<file path="config.mk">
export PLATFORM = ihp-sg13g2
export DESIGN_NAME = cricket_match_engine_flat
export DESIGN_NICKNAME = d
export VERILOG_FILES = /design/src/rtl/cricket_pkg.sv /design/src/rtl/cricket_match_engine_if.sv /design/src/rtl/cricket_lfsr16.sv /design/src/rtl/cricket_match_engine.sv /design/src/flat_wrapper.sv
export SDC_FILE = /design/constraint.sdc
export NUM_CORES = 1
export LEC_CHECK = 0
export BUFFER_PORTS_ARGS = -buffer_cell sg13g2_buf_2
export CORE_UTILIZATION = 30
export DETAILED_ROUTE_END_ITERATION = 8
export GPL_TIMING_DRIVEN = 0
export SYNTH_ARGS = -nofsm -noshare
export SYNTH_HDL_FRONTEND = slang
export SYNTH_HIERARCHICAL = 1
export SYNTH_SLANG_ARGS = --single-unit
</file>
<file path="constraint.sdc">
create_clock -name clk -period 3.1 [get_ports clk]
set_input_delay 0.62 -clock clk [delete_from_list [all_inputs] [get_ports clk]]
set_output_delay 0.62 -clock clk [all_outputs]
set_load 0.03 [all_outputs]
</file>
<file path="src/rtl/cricket_pkg.sv">
// Shared encodings for the two-innings match engine: outcome codes, match states
// and winner codes.
package cricket_pkg;

  localparam logic [2:0] OUT_DOT    = 3'd0;
  localparam logic [2:0] OUT_ONE    = 3'd1;
  localparam logic [2:0] OUT_TWO    = 3'd2;
  localparam logic [2:0] OUT_THREE  = 3'd3;
  localparam logic [2:0] OUT_FOUR   = 3'd4;
  localparam logic [2:0] OUT_SIX    = 3'd5;
  localparam logic [2:0] OUT_WICKET = 3'd6;
  localparam logic [2:0] OUT_WIDE   = 3'd7;

  typedef enum logic [2:0] {
    ST_IDLE  = 3'd0,
    ST_INN1  = 3'd1,
    ST_BREAK = 3'd2,
    ST_INN2  = 3'd3,
    ST_DONE  = 3'd4
  } state_t;

  localparam logic [1:0] WIN_NONE  = 2'b00;
  localparam logic [1:0] WIN_TEAM0 = 2'b01;
  localparam logic [1:0] WIN_TEAM1 = 2'b10;
  localparam logic [1:0] WIN_TIE   = 2'b11;

  // Runs credited to the batting side for one outcome code (a wide is one extra).
  function automatic logic [3:0] outcome_runs(input logic [2:0] code);
    case (code)
      OUT_SIX:    outcome_runs = 4'd6;
      OUT_WICKET: outcome_runs = 4'd0;
      OUT_WIDE:   outcome_runs = 4'd1;
      default:    outcome_runs = {1'b0, code};
    endcase
  endfunction

endpackage

</file>
<file path="src/rtl/cricket_match_engine_if.sv">
// Manual-mode delivery handshake between the ball source and the match engine.
interface cricket_match_engine_if;
  logic       ball_valid;
  logic [2:0] ball_outcome;
  logic       ball_ready;

  modport master (output ball_valid, output ball_outcome, input ball_ready);
  modport slave  (input ball_valid, input ball_outcome, output ball_ready);
endinterface

</file>
<file path="src/rtl/cricket_lfsr16.sv">
// 16-bit Fibonacci LFSR (taps 16,14,13,11) advancing only when step is high.
module cricket_lfsr16 #(
  parameter logic [15:0] SEED = 16'hACE1
) (
  input  logic        clk,
  input  logic        rst,
  input  logic        step,
  output logic [15:0] value
);

  logic fb;
  assign fb = value[15] ^ value[13] ^ value[12] ^ value[10];

  always_ff @(posedge clk or negedge rst) begin
    if (!rst)      value <= SEED;
    else if (step) value <= {value[14:0], fb};
  end

endmodule

</file>
<file path="src/rtl/cricket_match_engine.sv">
// Two-innings limited-overs scorer: auto (LFSR) or manual deliveries, run chase,
// tie detection and registered match result.
module cricket_match_engine
  import cricket_pkg::*;
#(
  parameter int          BALLS_PER_OVER = 6,
  parameter int          OVERS          = 20,
  parameter int          MAX_WICKETS    = 10,
  parameter int          RUN_W          = 9,
  parameter logic [15:0] LFSR_SEED      = 16'hACE1,
  localparam int         MAX_BALLS      = BALLS_PER_OVER * OVERS,
  localparam int         BALL_W         = $clog2(MAX_BALLS + 1),
  localparam int         OVER_W         = $clog2(OVERS + 1)
) (
  input  logic                 clk,
  input  logic                 rst,
  input  logic                 play,
  input  logic                 mode,
  cricket_match_engine_if.slave ball,
  output logic [RUN_W-1:0]     runs,
  output logic [3:0]           wickets,
  output logic [BALL_W-1:0]    ball_count,
  output logic [OVER_W-1:0]    over_count,
  output logic [RUN_W:0]       target,
  output logic                 batting_team,
  output logic                 innings_over,
  output logic                 game_over,
  output logic [1:0]           winner
);

  localparam int BIO_W = $clog2(BALLS_PER_OVER + 1);

  state_t            state, nxt;
  logic              play_q, mode_q;
  logic [BIO_W-1:0]  ball_in_over;
  logic [1:0]        win_q;
  logic [15:0]       lfsr;
  logic              lfsr_unused;

  logic              in_play, start, accept, legal, over_end, chased, inn_end;
  logic [2:0]        code;
  logic [RUN_W:0]    sum;
  logic [RUN_W-1:0]  runs_nx;
  logic [3:0]        wickets_nx;
  logic [BALL_W-1:0] balls_nx;
  logic [OVER_W-1:0] overs_nx;

  assign in_play         = (state == ST_INN1) || (state == ST_INN2);
  assign start           = play & ~play_q;
  assign ball.ball_ready = in_play & mode_q;
  // Auto deliveries skip the start cycle so a fresh play press never scores.
  assign accept = in_play & (mode_q ? ball.ball_valid : (play & ~start));
  assign code   = mode_q ? ball.ball_outcome : lfsr[2:0];
  assign lfsr_unused = ^lfsr[15:3];

  cricket_lfsr16 #(.SEED(LFSR_SEED)) u_lfsr (
    .clk   (clk),
    .rst   (rst),
    .step  (accept & ~mode_q),
    .value (lfsr)
  );

  // Post-delivery values; end-of-innings is judged on these, not the old ones.
  assign legal      = (code != OUT_WIDE);
  assign sum        = {1'b0, runs} + (RUN_W+1)'(outcome_runs(code));
  assign runs_nx    = sum[RUN_W] ? '1 : sum[RUN_W-1:0];
  assign wickets_nx = wickets + 4'(code == OUT_WICKET);
  assign balls_nx   = ball_count + BALL_W'(legal);
  assign over_end   = legal && (ball_in_over == BIO_W'(BALLS_PER_OVER - 1));
  assign overs_nx   = over_count + OVER_W'(over_end);
  assign chased     = (state == ST_INN2) && ({1'b0, runs_nx} >= target);
  assign inn_end    = (balls_nx == BALL_W'(MAX_BALLS)) ||
                      (wickets_nx == 4'(MAX_WICKETS)) || chased;

  always_ff @(posedge clk or negedge rst) begin
    if (!rst) state <= ST_IDLE;
    else      state <= nxt;
  end

  always_comb begin
    nxt = state;
    case (state)
      ST_IDLE:  if (start) nxt = ST_INN1;
      ST_INN1:  if (accept && inn_end) nxt = ST_BREAK;
      ST_BREAK: if (start) nxt = ST_INN2;
      ST_INN2:  if (accept && inn_end) nxt = ST_DONE;
      ST_DONE:  if (start) nxt = ST_IDLE;
      default:  nxt = ST_IDLE;
    endcase
  end

  always_ff @(posedge clk or negedge rst) begin
    if (!rst) begin
      play_q       <= 1'b0;
      mode_q       <= 1'b0;
      runs         <= '0;
      wickets      <= '0;
      ball_count   <= '0;
      over_count   <= '0;
      ball_in_over <= '0;
      target       <= '0;
      batting_team <= 1'b0;
      win_q        <= WIN_NONE;
    end else begin
      play_q <= play;
      if (accept) begin
        runs         <= runs_nx;
        wickets      <= wickets_nx;
        ball_count   <= balls_nx;
        over_count   <= overs_nx;
        ball_in_over <= over_end ? '0 : ball_in_over + BIO_W'(legal);
        if (inn_end && state == ST_INN1) target <= {1'b0, runs_nx} + 1'b1;
        if (inn_end && state == ST_INN2) begin
          if ({1'b0, runs_nx} >= target)              win_q <= WIN_TEAM1;
          else if ({1'b0, runs_nx} == target - 1'b1)  win_q <= WIN_TIE;
          else                                        win_q <= WIN_TEAM0;
        end
      end else if (start) begin
        case (state)
          ST_IDLE, ST_BREAK, ST_DONE: begin
            runs         <= '0;
            wickets      <= '0;
            ball_count   <= '0;
            over_count   <= '0;
            ball_in_over <= '0;
          end
          default: ;
        endcase
        case (state)
          ST_IDLE:  mode_q <= mode;
          ST_BREAK: batting_team <= 1'b1;
          ST_DONE: begin
            mode_q       <= 1'b0;
            target       <= '0;
            batting_team <= 1'b0;
            win_q        <= WIN_NONE;
          end
          default: ;
        endcase
      end
    end
  end

  assign innings_over = (state == ST_BREAK) || (state == ST_DONE);
  assign game_over    = (state == ST_DONE);
  assign winner       = (state == ST_DONE) ? win_q : WIN_NONE;

endmodule

</file>
<file path="src/flat_wrapper.sv">
// flat-port wrapper written by rule: the top's interface ports become plain ports
module cricket_match_engine_flat import cricket_pkg::*;
#(
  parameter int          BALLS_PER_OVER = 6,
  parameter int          OVERS          = 20,
  parameter int          MAX_WICKETS    = 10,
  parameter int          RUN_W          = 9,
  parameter logic [15:0] LFSR_SEED      = 16'hACE1,
  localparam int         MAX_BALLS      = BALLS_PER_OVER * OVERS,
  localparam int         BALL_W         = $clog2(MAX_BALLS + 1),
  localparam int         OVER_W         = $clog2(OVERS + 1)
)
  (clk, rst, play, mode, runs, wickets, ball_count, over_count, target, batting_team, innings_over, game_over, winner, ball_ball_valid, ball_ball_outcome, ball_ball_ready);
  cricket_match_engine_if ball_i ();
  input  logic clk;
  input  logic rst;
  input  logic play;
  input  logic mode;
  output logic [RUN_W-1:0] runs;
  output logic [3:0] wickets;
  output logic [BALL_W-1:0] ball_count;
  output logic [OVER_W-1:0] over_count;
  output logic [RUN_W:0] target;
  output logic batting_team;
  output logic innings_over;
  output logic game_over;
  output logic [1:0] winner;
  input wire logic [$bits(ball_i.ball_valid)-1:0] ball_ball_valid;
  input wire logic [$bits(ball_i.ball_outcome)-1:0] ball_ball_outcome;
  output wire logic [$bits(ball_i.ball_ready)-1:0] ball_ball_ready;
  assign ball_i.ball_valid = ball_ball_valid;
  assign ball_i.ball_outcome = ball_ball_outcome;
  assign ball_ball_ready = ball_i.ball_ready;
  cricket_match_engine #(.BALLS_PER_OVER(BALLS_PER_OVER), .OVERS(OVERS), .MAX_WICKETS(MAX_WICKETS), .RUN_W(RUN_W), .LFSR_SEED(LFSR_SEED)) u_core (.clk(clk), .rst(rst), .play(play), .mode(mode), .ball(ball_i), .runs(runs), .wickets(wickets), .ball_count(ball_count), .over_count(over_count), .target(target), .batting_team(batting_team), .innings_over(innings_over), .game_over(game_over), .winner(winner));
endmodule
</file>
==> impl_results.md, run 1 <==
* Fin. Hold Viols at 0
* Max-fanout violation count at 1
* Leakage at 1.02 uW
* Iteration-0 DRC Markers at 218
* DR vias at 3818
* Critical path arrival at 2590 ps
* Crit path max fanout at 8
* YS warnings at 5
* Detailed Place HPWL at 12.3 mm
* Overall routed net length at 15.8 mm
* Initial antenna violation count at 0
* Routed vias/inst at 6.45
* Slowest CP cell: a221oi_1
* RSZ-0062 raised after global routing: no
* Syn Area/Cell at 14.9 sq um
* Fin Setup TNS at 0 ps
* Failing checks: fanout limit
* VDD IR max at 5970 uV
* Die Footprint at 37100 sq um
* # clock sinks at 62
* Layout cell share with drive strength beyond 1 at 16.4%
* WL Metal4 at 593 microns
* Delay-heaviest family, CP: compound AO/OA/AOI/OAI gates
* Final Cycle Share at 78.1%
* Detail Route Antenna Nets at 0
* Top-Level Pins at 49
* Max_cap viols at 0
* Net Count, Synth at 508
* Antenna Cells at 0
* GPL Wtd Cong at 0.490
* Fin Clk Skew at 11.2 ps
* HP Class: flop to flop
* Fin nets at 600
* TAP cells at 0
* Cells after synthesis at 500
* Worst setup margin at 678 ps
* Placed cell areas at 8070 sq um
* Wire length per cell at 26.7 microns
* Post-CTS sizing at 0
* Gr usage total at 5.91%
* Crit Path Class: flop to flop
* Worst relative slew slack at 84.4%
* Std-Cell Rows at 41
* WHS at 264 ps
* Fillcell total at 1568
* Achievable frequency at 0.413 GHz
* Commonest non-fill, non-tap cells in the layout: 62 x dfrbpq_1, 56 x buf_2, 48 x buf_1
* CTS Root Cell: buf_8
* Pin count of the biggest net entering global routing at 17
* Commonest non-fill, non-tap cell in the layout: dfrbpq_1
* Area Growth Syn to Fin at 18.5%
* First-pass GRT wire length at 24.7 mm
* Core footprint at 24300 sq um
* CTS tree: built
* Die height at 193 microns
* CTS max path bufs at 2
* CP Cell Sequence: buf_8, buf_1, buf_1, buf_1, nor3_1, a221oi_1, a21o_1, nand3_1, buf_2, a221oi_1, a221oi_1, nor3_1, or4_1, nand4_1, a21oi_1
* Metal3 wire len at 7.24 mm
* Initial Util at 30.6%
* Port bufs at 48
* Clock-pin slew on the worst setup and hold paths at 30 ps
* Grt ovf at 0
* Residual DRC count at 0
* Die Wd at 193 microns
* Number of global-route vias before repair at 3790
* CP max stage delay at 230 ps
* Data required, critical path at 3260 ps
* Number of buffers inserted by hold repair at cts at 0
* Overall power at 3450 uW
* H-Tree Depth at 4
* Setup Viol. Count Final at 0
* Worst path bufs/invs at 5
* Worst slew pin tran at 391 ps
* Post-CTS setup buffers at 0
* TritonCTS Buffers at 17
* Final min period at 2420 ps
* Worst skew pair latency at 300 ps
* Pwr/cell area at 391 nW/um^2
* Crit end category: flop
* Design area at 8830 sq um
* Worst slack, placed at 511 ps
* Drt pass-1 iters at 4
* Startpoint type of the worst setup path: flop
* Slew Viols, Final at 0
* Metal2 WL at 7.99 mm
* Cell Area, Synth at 7450 sq um
* Outcome: finished, violations left
final cells by class:
type	count	area, sq um	area share, %
buffer	39	463	5.24
clock buffer	17	749	8.49
clock inverter	2	10.9	0.123
inverter	31	169	1.91
multi-input combinational	368	3780	42.9
sequential	62	3040	34.4
timing repair buffer	73	617	6.99
report_power, final:
group	total, uW	switching, uW	internal, uW
sequential	1440	103	1340
combinational	932	526	406
clock	1080	307	773
worst register-to-register path, stage delays in order (launching register included):
cell and delay (ps):
dfrbpq_1 190, buf_8 70, buf_1 160, buf_1 150, buf_1 180, nor3_1 80
a221oi_1 230, a21o_1 200, nand3_1 80, buf_2 110, a221oi_1 190, a221oi_1 130
nor3_1 140, or4_1 180, nand4_1 140, a21oi_1 80
flip-flops by register name, indices dropped and copies added, names as in the netlist:
register / count
u_core/ball_count: 7
u_core/over_count: 5
u_core/u_lfsr/value: 16
u_core/play_q: 1
u_core/mode_q: 1
u_core/state: 3
u_core/target: 10
u_core/batting_team: 1
u_core/win_q: 2
u_core/ball_in_over: 3
u_core/runs: 9
u_core/wickets: 4
layer usage:
metal	part of all wire, %	GRT usage [%]	vias up
Metal1	-	-	1954
Metal4	3.7	0.0841	0
Metal5	0	0	-
Metal2	51	14.6	1753
Metal3	46	9.49	111
final timing paths:
| kind | from | to | slack, ps | cells past startpoint |
|---|---|---|---|---|
| min in group asynchronous | rst | u_core/win_q[0] | 680 | 2 |
| max in group asynchronous | rst | u_core/runs[8] | 1960 | 3 |
| worst min register to register | u_core/u_lfsr/value[9] | u_core/u_lfsr/value[10] | 260 | 1 |
| worst min-delay path | u_core/u_lfsr/value[9] | u_core/u_lfsr/value[10] | 260 | 1 |
| worst max-delay path | u_core/mode_q | u_core/state[1] | 680 | 15 |
| worst max register to register | u_core/mode_q | u_core/state[1] | 680 | 15 |
per-stage QoR:
stage / util (%) / cells
CTS: 36.3 / 592
floorplan: - / 500
finish: 36.3 / 592
detailed placement: 33.2 / 573
global route: 36.3 / 592
global placement: 32.4 / 548
Power figures use the tool's default switching activity.
==> run 2, diff against run 1 <==
- clock period: 3.1 -> 2.35 ns (I/O delays scaled with it)
==> impl_results.md, run 2 (synthesized netlist as in run 1, its figures left out) <==
* CTS Root Cell: buf_8
* Net Switching at 1250 uW (+34%)
* Antenna Cells at 0 (unchanged)
* Failing checks: fanout limit
* Worst slack, placed at -89.5 ps (-600 ps)
* Pin count of the biggest net entering global routing at 17 (unchanged)
* Die Footprint at 37100 sq um (unchanged)
* Final Cycle Share at 96.5% (+18 points)
* Slew Viols, Final at 0 (unchanged)
* Commonest non-fill, non-tap cells in the layout: 61 x dfrbpq_1, 60 x buf_1, 58 x buf_2
* Clock group share of total power at 31.1% (-0.2 points)
* P_int at 3340 uW (+33%)
* Critical path arrival at 2450 ps (-140 ps)
* Wire length per cell at 26.6 microns (-0.52%)
* Leakage at 1.02 uW (-0.60%)
* Max reg flops at 16 (unchanged)
* Inst Count DP at 573 (unchanged)
* Residual DRC count at 0 (unchanged)
* Number of global-route vias before repair at 3807 (+0.45%)
* CTS tree: built
* # clock sinks at 62 (unchanged)
* Gate power share at 27.6% (+0.6 points)
* GR Util Metal4 at 0.0841% (unchanged)
* Drt pass-1 iters at 4 (unchanged)
* Pwr/cell area at 512 nW/um^2 (+31%)
* Std-Cell Rows at 41 (unchanged)
* Outcome: finished, violations left
* Clock-pin slew on the worst setup and hold paths at 30 ps (about the same)
* Top Registers: u_core/u_lfsr/value (16), u_core/target (10), u_core/runs (9)
* Routed vias/inst at 6.46 (+0.11%)
* GR Layer Usage Metal2 at 14.6% (+0.060 points)
* Iteration-0 DRC Markers at 241 (+11%)
* FF-to-FF setup slack at 80 ps (-600 ps)
* Initial antenna violation count at 0 (unchanged)
* Fin Clk Skew at 11.0 ps (-0.185 ps)
* Worst skew pair latency at 300 ps (about the same)
* Gr usage total at 5.93% (+0.024 points)
* Die height at 193 microns (unchanged)
* Crit Path Class: flop to flop
* H-Tree Depth at 4 (unchanged)
* Max-fanout violation count at 1 (unchanged)
* Area Growth Syn to Fin at 20.4%
* Detailed Place HPWL at 12.3 mm (unchanged)
* Layout cell share with drive strength beyond 1 at 17.0% (+0.58 points)
* Data required, critical path at 2530 ps (-730 ps)
* Worst relative slew slack at 84.7% (+0.30 points)
* VDD IR max at 7880 uV (+32%)
* Setup Viol. Count Final at 0 (unchanged)
* Top reg by flops: u_core/u_lfsr/value
* First-pass GRT wire length at 24.8 mm (+0.49%)
* Die Wd at 193 microns (unchanged)
* Metal3 usage at 9.52% (+0.038 points)
* Detail Route Antenna Nets at 0 (unchanged)
* Initial Util at 30.6% (unchanged)
* Grt ovf at 0 (unchanged)
* CTS max path bufs at 2 (unchanged)
* Placed cell areas at 8070 sq um (unchanged)
* Worst setup margin at 81.3 ps (-597 ps)
* Top-Level Pins at 49 (unchanged)
* Crit path max fanout at 8 (unchanged)
* Fin. Hold Viols at 0 (unchanged)
* Fin nets at 615 (+2.5%)
* Sw Share at 27.3% (+0.19 points)
* Achievable frequency at 0.441 GHz (+6.7%)
* TritonCTS Buffers at 17 (unchanged)
* Core footprint at 24300 sq um (unchanged)
* HP Class: flop to flop
* Final cell count without fillers at 607 (+2.5%)
* TAP cells at 0 (unchanged)
* Overall power at 4600 uW (+33%)
* Register share of total power at 41.3% (-0.4 points)
* Final min period at 2270 ps (-153 ps)
* Crit end category: flop
* Busiest grt layer: Metal2
* DR vias at 3919 (+2.6%)
* Commonest non-fill, non-tap cell in the layout: dfrbpq_1
* Overall routed net length at 16.1 mm (+2.0%)
* Max_cap viols at 0 (unchanged)
* Startpoint type of the worst setup path: flop
* Design area at 8970 sq um (+1.6%)
* Worst slew pin tran at 383 ps (-7.61 ps)
* Port bufs at 48 (unchanged)
* GPL Wtd Cong at 0.490 (unchanged)
-- run 2: area by class of cell --
cell class	count	area, sq um
clock buffers	17	749
inverters	31	169
flip-flops and latches	62	3040
clock inverters	2	10.9
plain buffers	38	448
repair buffers	89	760
multi-input cells	368	3800
fillers	1557	15400
-- run 2: routing by layer --
metal | part of all wire (%) | wire, microns
Metal5 | 0 | 0
Metal4 | 3.8 | 607
Metal3 | 46 | 7370
Metal2 | 51 | 8170
-- run 2: timing repair --
| item | 4_1_cts | 5_1_grt |
|---|---|---|
| endpoints found under the setup margin | 4 | 13 |
| cloned | 0 | 0 |
| pin swaps | 1 | 10 |
| resized for setup | 1 | 7 |
| hold buffers | 0 | 0 |
| setup buffers | 2 | 14 |
-- run 2: worst paths after layout --
kind,startpoint,endpoint,cells after the start
max in group asynchronous,rst,u_core/runs[8],3
max,u_core/mode_q,u_core/state[0],18
max reg2reg,u_core/mode_q,u_core/state[0],18
min,u_core/u_lfsr/value[9],u_core/u_lfsr/value[10],1
min reg2reg,u_core/u_lfsr/value[9],u_core/u_lfsr/value[10],1
min in group asynchronous,rst,u_core/win_q[0],2
-- run 2: power groups by stage --
stage	logic [uW]	registers, uW	clock network [uW]
2_1_floorplan	843	1960	0
3_3_place_gp	1180	1900	0
3_5_place_dp	1220	1910	0
4_1_cts	1240	1900	1450
5_1_grt	1390	1930	1490
6_report	1270	1900	1430
-- run 2: metrics by stage --
stage	TNS (ps)	util, %	hold slack (ps)
floorplan	0	-	247
global placement	-163	32.4	254
detailed placement	-487	33.2	260
CTS	0	36.4	267
global route	-76.0	36.9	270
finish	0	36.9	264
-- run 2: critical path: stages, from the launching register on --
cell,delay [ps]
dfrbpq_2,180
buf_8,70
buf_8,80
mux2_2,150
and2_2,110
buf_8,70
nand2_2,70
a221oi_1,170
buf_2,150
buf_1,80
buf_1,60
a21o_1,130
nand3b_1,170
nand3b_1,90
a21oi_1,80
or4_1,250
buf_1,100
a21oi_2,80
nor3_2,60
==> run 3, diff against run 2 <==
- CORE_MARGIN: default -> 25
- CORE_UTILIZATION: 30 -> 35
- CTS_CLUSTER_DIAMETER: default -> 50
==> impl_results.md, run 3 (synthesized netlist as in run 1, its figures left out) <==
* Detailed Place HPWL at 12.5 mm (+1.2%)
* R2r startpoint: u_core/mode_q
* Hold_sp: u_core/u_lfsr/value[11]
* Top Registers: u_core/u_lfsr/value (16), u_core/target (10), u_core/runs (9)
* Detail Route Antenna Nets at 0 (unchanged)
* GR Layer Usage Metal2 at 14.0% (-0.67 points)
* Iteration-0 DRC Markers at 244 (+1.2%)
* Clock-pin slew on the worst setup and hold paths at 30 ps (about the same)
* Outcome: finished, violations left
* Metal3 wire len at 7.55 mm (+2.5%)
* Number of global-route vias before repair at 3835 (+0.74%)
* Fin nets at 608 (-1.1%)
* TritonCTS Buffers at 17 (unchanged)
* Startpoint type of the worst setup path: flop
* Crit path max fanout at 8 (unchanged)
* Fillcell total at 1268 (-19%)
* Die Footprint at 38400 sq um (+3.5%)
* Max-fanout violation count at 1 (unchanged)
* Core footprint at 20900 sq um (-14%)
* Sw Share at 27.0% (-0.28 points)
* Overall routed net length at 16.3 mm (+1.2%)
* H-Tree Depth at 4 (unchanged)
* Worst relative slew slack at 85.4% (+0.66 points)
* CTS Root Cell: buf_8
* # clock sinks at 62 (unchanged)
* Leakage at 0.808 uW (-21%)
* WL Metal4 at 773 microns (+27%)
* Hold Crit Depth at 1 (unchanged)
* Hold endpoint: u_core/u_lfsr/value[12]
* Worst slew pin tran at 367 ps (-16.5 ps)
* CTS max path bufs at 2 (unchanged)
* Commonest non-fill, non-tap cell in the layout: dfrbpq_1
* Die height at 196 microns (+1.7%)
* Port bufs at 48 (unchanged)
* Commonest non-fill, non-tap cells in the layout: 62 x dfrbpq_1, 56 x buf_2, 53 x buf_1
* Layout cell share with drive strength beyond 1 at 17.2% (+0.20 points)
* Busiest grt layer: Metal2
* Initial Util at 35.7% (+5.0 points)
* Net Switching at 1240 uW (-1.5%)
* Wire length per cell at 27.2 microns (+2.3%)
* Crit end category: flop
* Area Growth Syn to Fin at 19.9%
* Die Wd at 196 microns (+1.7%)
* GR Util Metal4 at 0.0458% (-0.038 points)
* Placed cell areas at 8080 sq um (about the same)
* Design area at 8940 sq um (-0.38%)
* Fin. Hold Viols at 0 (unchanged)
* CTS tree: built
* HP Class: flop to flop
* Critical path arrival at 2410 ps (-40 ps)
* Grt ovf at 0 (unchanged)
* Gate power share at 27.7% (about the same)
* Setup Viol. Count Final at 0 (unchanged)
* Max reg flops at 16 (unchanged)
* Register-to-Register Path Depth at 17 (-1)
* GPL Wtd Cong at 0.503 (+2.5%)
* Post-Route Utilization at 42.8% (+5.9 points)
* VDD IR max at 11800 uV (+50%)
* Crit Path Class: flop to flop
* Top-Level Pins at 49 (unchanged)
* Residual DRC count at 0 (unchanged)
* Top reg by flops: u_core/u_lfsr/value
* Data required, critical path at 2510 ps (-20 ps)
* Fin Clk Skew at 10.5 ps (-0.494 ps)
* Achievable frequency at 0.446 GHz (+1.2%)
* R2R Path End: u_core/win_q[1]
* Max_cap viols at 0 (unchanged)
* Overall power at 4570 uW (-0.47%)
* Clock group share of total power at 30.9% (-0.2 points)
* WHS at 266 ps (+1.75 ps)
* Pwr/cell area at 512 nW/um^2 (about the same)
* Final Cycle Share at 95.4% (-1.2 points)
* DR vias at 3914 (-0.13%)
* Antenna Cells at 0 (unchanged)
* Std-Cell Rows at 38 (-7.3%)
* P_int at 3340 uW (about the same)
* Worst skew pair latency at 290 ps (about the same)
* Gr usage total at 5.73% (-0.20 points)
* Metal3 usage at 9.41% (-0.12 points)
* Metal2 WL at 8.01 mm (-2.0%)
* Initial antenna violation count at 0 (unchanged)
* FF-to-FF setup slack at 110 ps (+30 ps)
* Routed vias/inst at 6.52 (+1.0%)
* First-pass GRT wire length at 25.3 mm (+2.2%)
* TAP cells at 0 (unchanged)
* Drt pass-1 iters at 4 (unchanged)
* Final min period at 2240 ps (-27.9 ps)
* Slew Viols, Final at 0 (unchanged)
* Register share of total power at 41.4% (about the same)
* Pin count of the biggest net entering global routing at 17 (unchanged)
* Failing checks: fanout limit
run 3: power by group through the flow:
| stage | Clock [uW] | Combinational [uW] | Sequential, uW |
|---|---|---|---|
| 2_1_floorplan | 0 | 843 | 1960 |
| 3_3_place_gp | 0 | 1180 | 1900 |
| 3_5_place_dp | 0 | 1220 | 1910 |
| 4_1_cts | 1430 | 1240 | 1900 |
| 5_1_grt | 1470 | 1400 | 1920 |
| 6_report | 1410 | 1270 | 1890 |
run 3: metrics by stage:
step	setup TNS (ps)	cells	setup WS (ps)
2_1_floorplan	0	500	242
3_3_place_gp	-209	548	-67.5
3_5_place_dp	-1160	574	-145
4_1_cts	0	593	26.5
5_1_grt	-52.0	600	-27.5
6_report	0	600	109
run 3: worst max path at each step:
| stage | start | endpoint | slack (ps) |
|---|---|---|---|
| floorplan | ball_ball_outcome[0] | u_core/win_q[1] | 240 |
| global placement | ball_ball_outcome[0] | u_core/win_q[1] | -70 |
| detailed placement | ball_ball_outcome[1] | u_core/target[8] | -140 |
| CTS | u_core/mode_q | u_core/win_q[1] | 30 |
| global route | u_core/mode_q | u_core/win_q[1] | -30 |
| finish | u_core/mode_q | u_core/win_q[1] | 110 |
run 3: cell type report:
cell class / instances / area, sq um / area share (%)
Clock inverter: 2 / 10.9 / 0.122
Clock buffer: 17 / 749 / 8.38
Buffer: 39 / 477 / 5.34
Multi-Input combinational cell: 368 / 3800 / 42.5
Inverter: 31 / 169 / 1.89
Sequential cell: 62 / 3040 / 34.0
Timing Repair Buffer: 81 / 691 / 7.73
run 3: timing repair:
item                       in CTS  in global routing
resized for setup               1                  7
hold buffers                    0                  0
setup buffers                   0                  7
hold endpoints to repair        0                  0
cloned                          0                  0
setup endpoints to repair       5                 14
pin swaps                       0                 12
run 3: metal layers:
layer,vias up,part of all wire (%)
Metal5,-,0
Metal4,0,4.7
Metal3,131,46
Metal2,1818,49
Metal1,1965,-
run 3: worst max-delay path, cell delays in order, from the launching register on:
cell	delay, ps
dfrbpq_1	180
buf_8	80
buf_4	90
mux2_2	150
buf_8	80
and2_2	100
buf_8	70
nand2_2	60
a221oi_1	160
buf_2	150
nand3_1	120
mux2_1	190
buf_8	100
xor2_1	140
nand3_1	100
o21ai_1	160
a22oi_1	80
o21ai_1	100
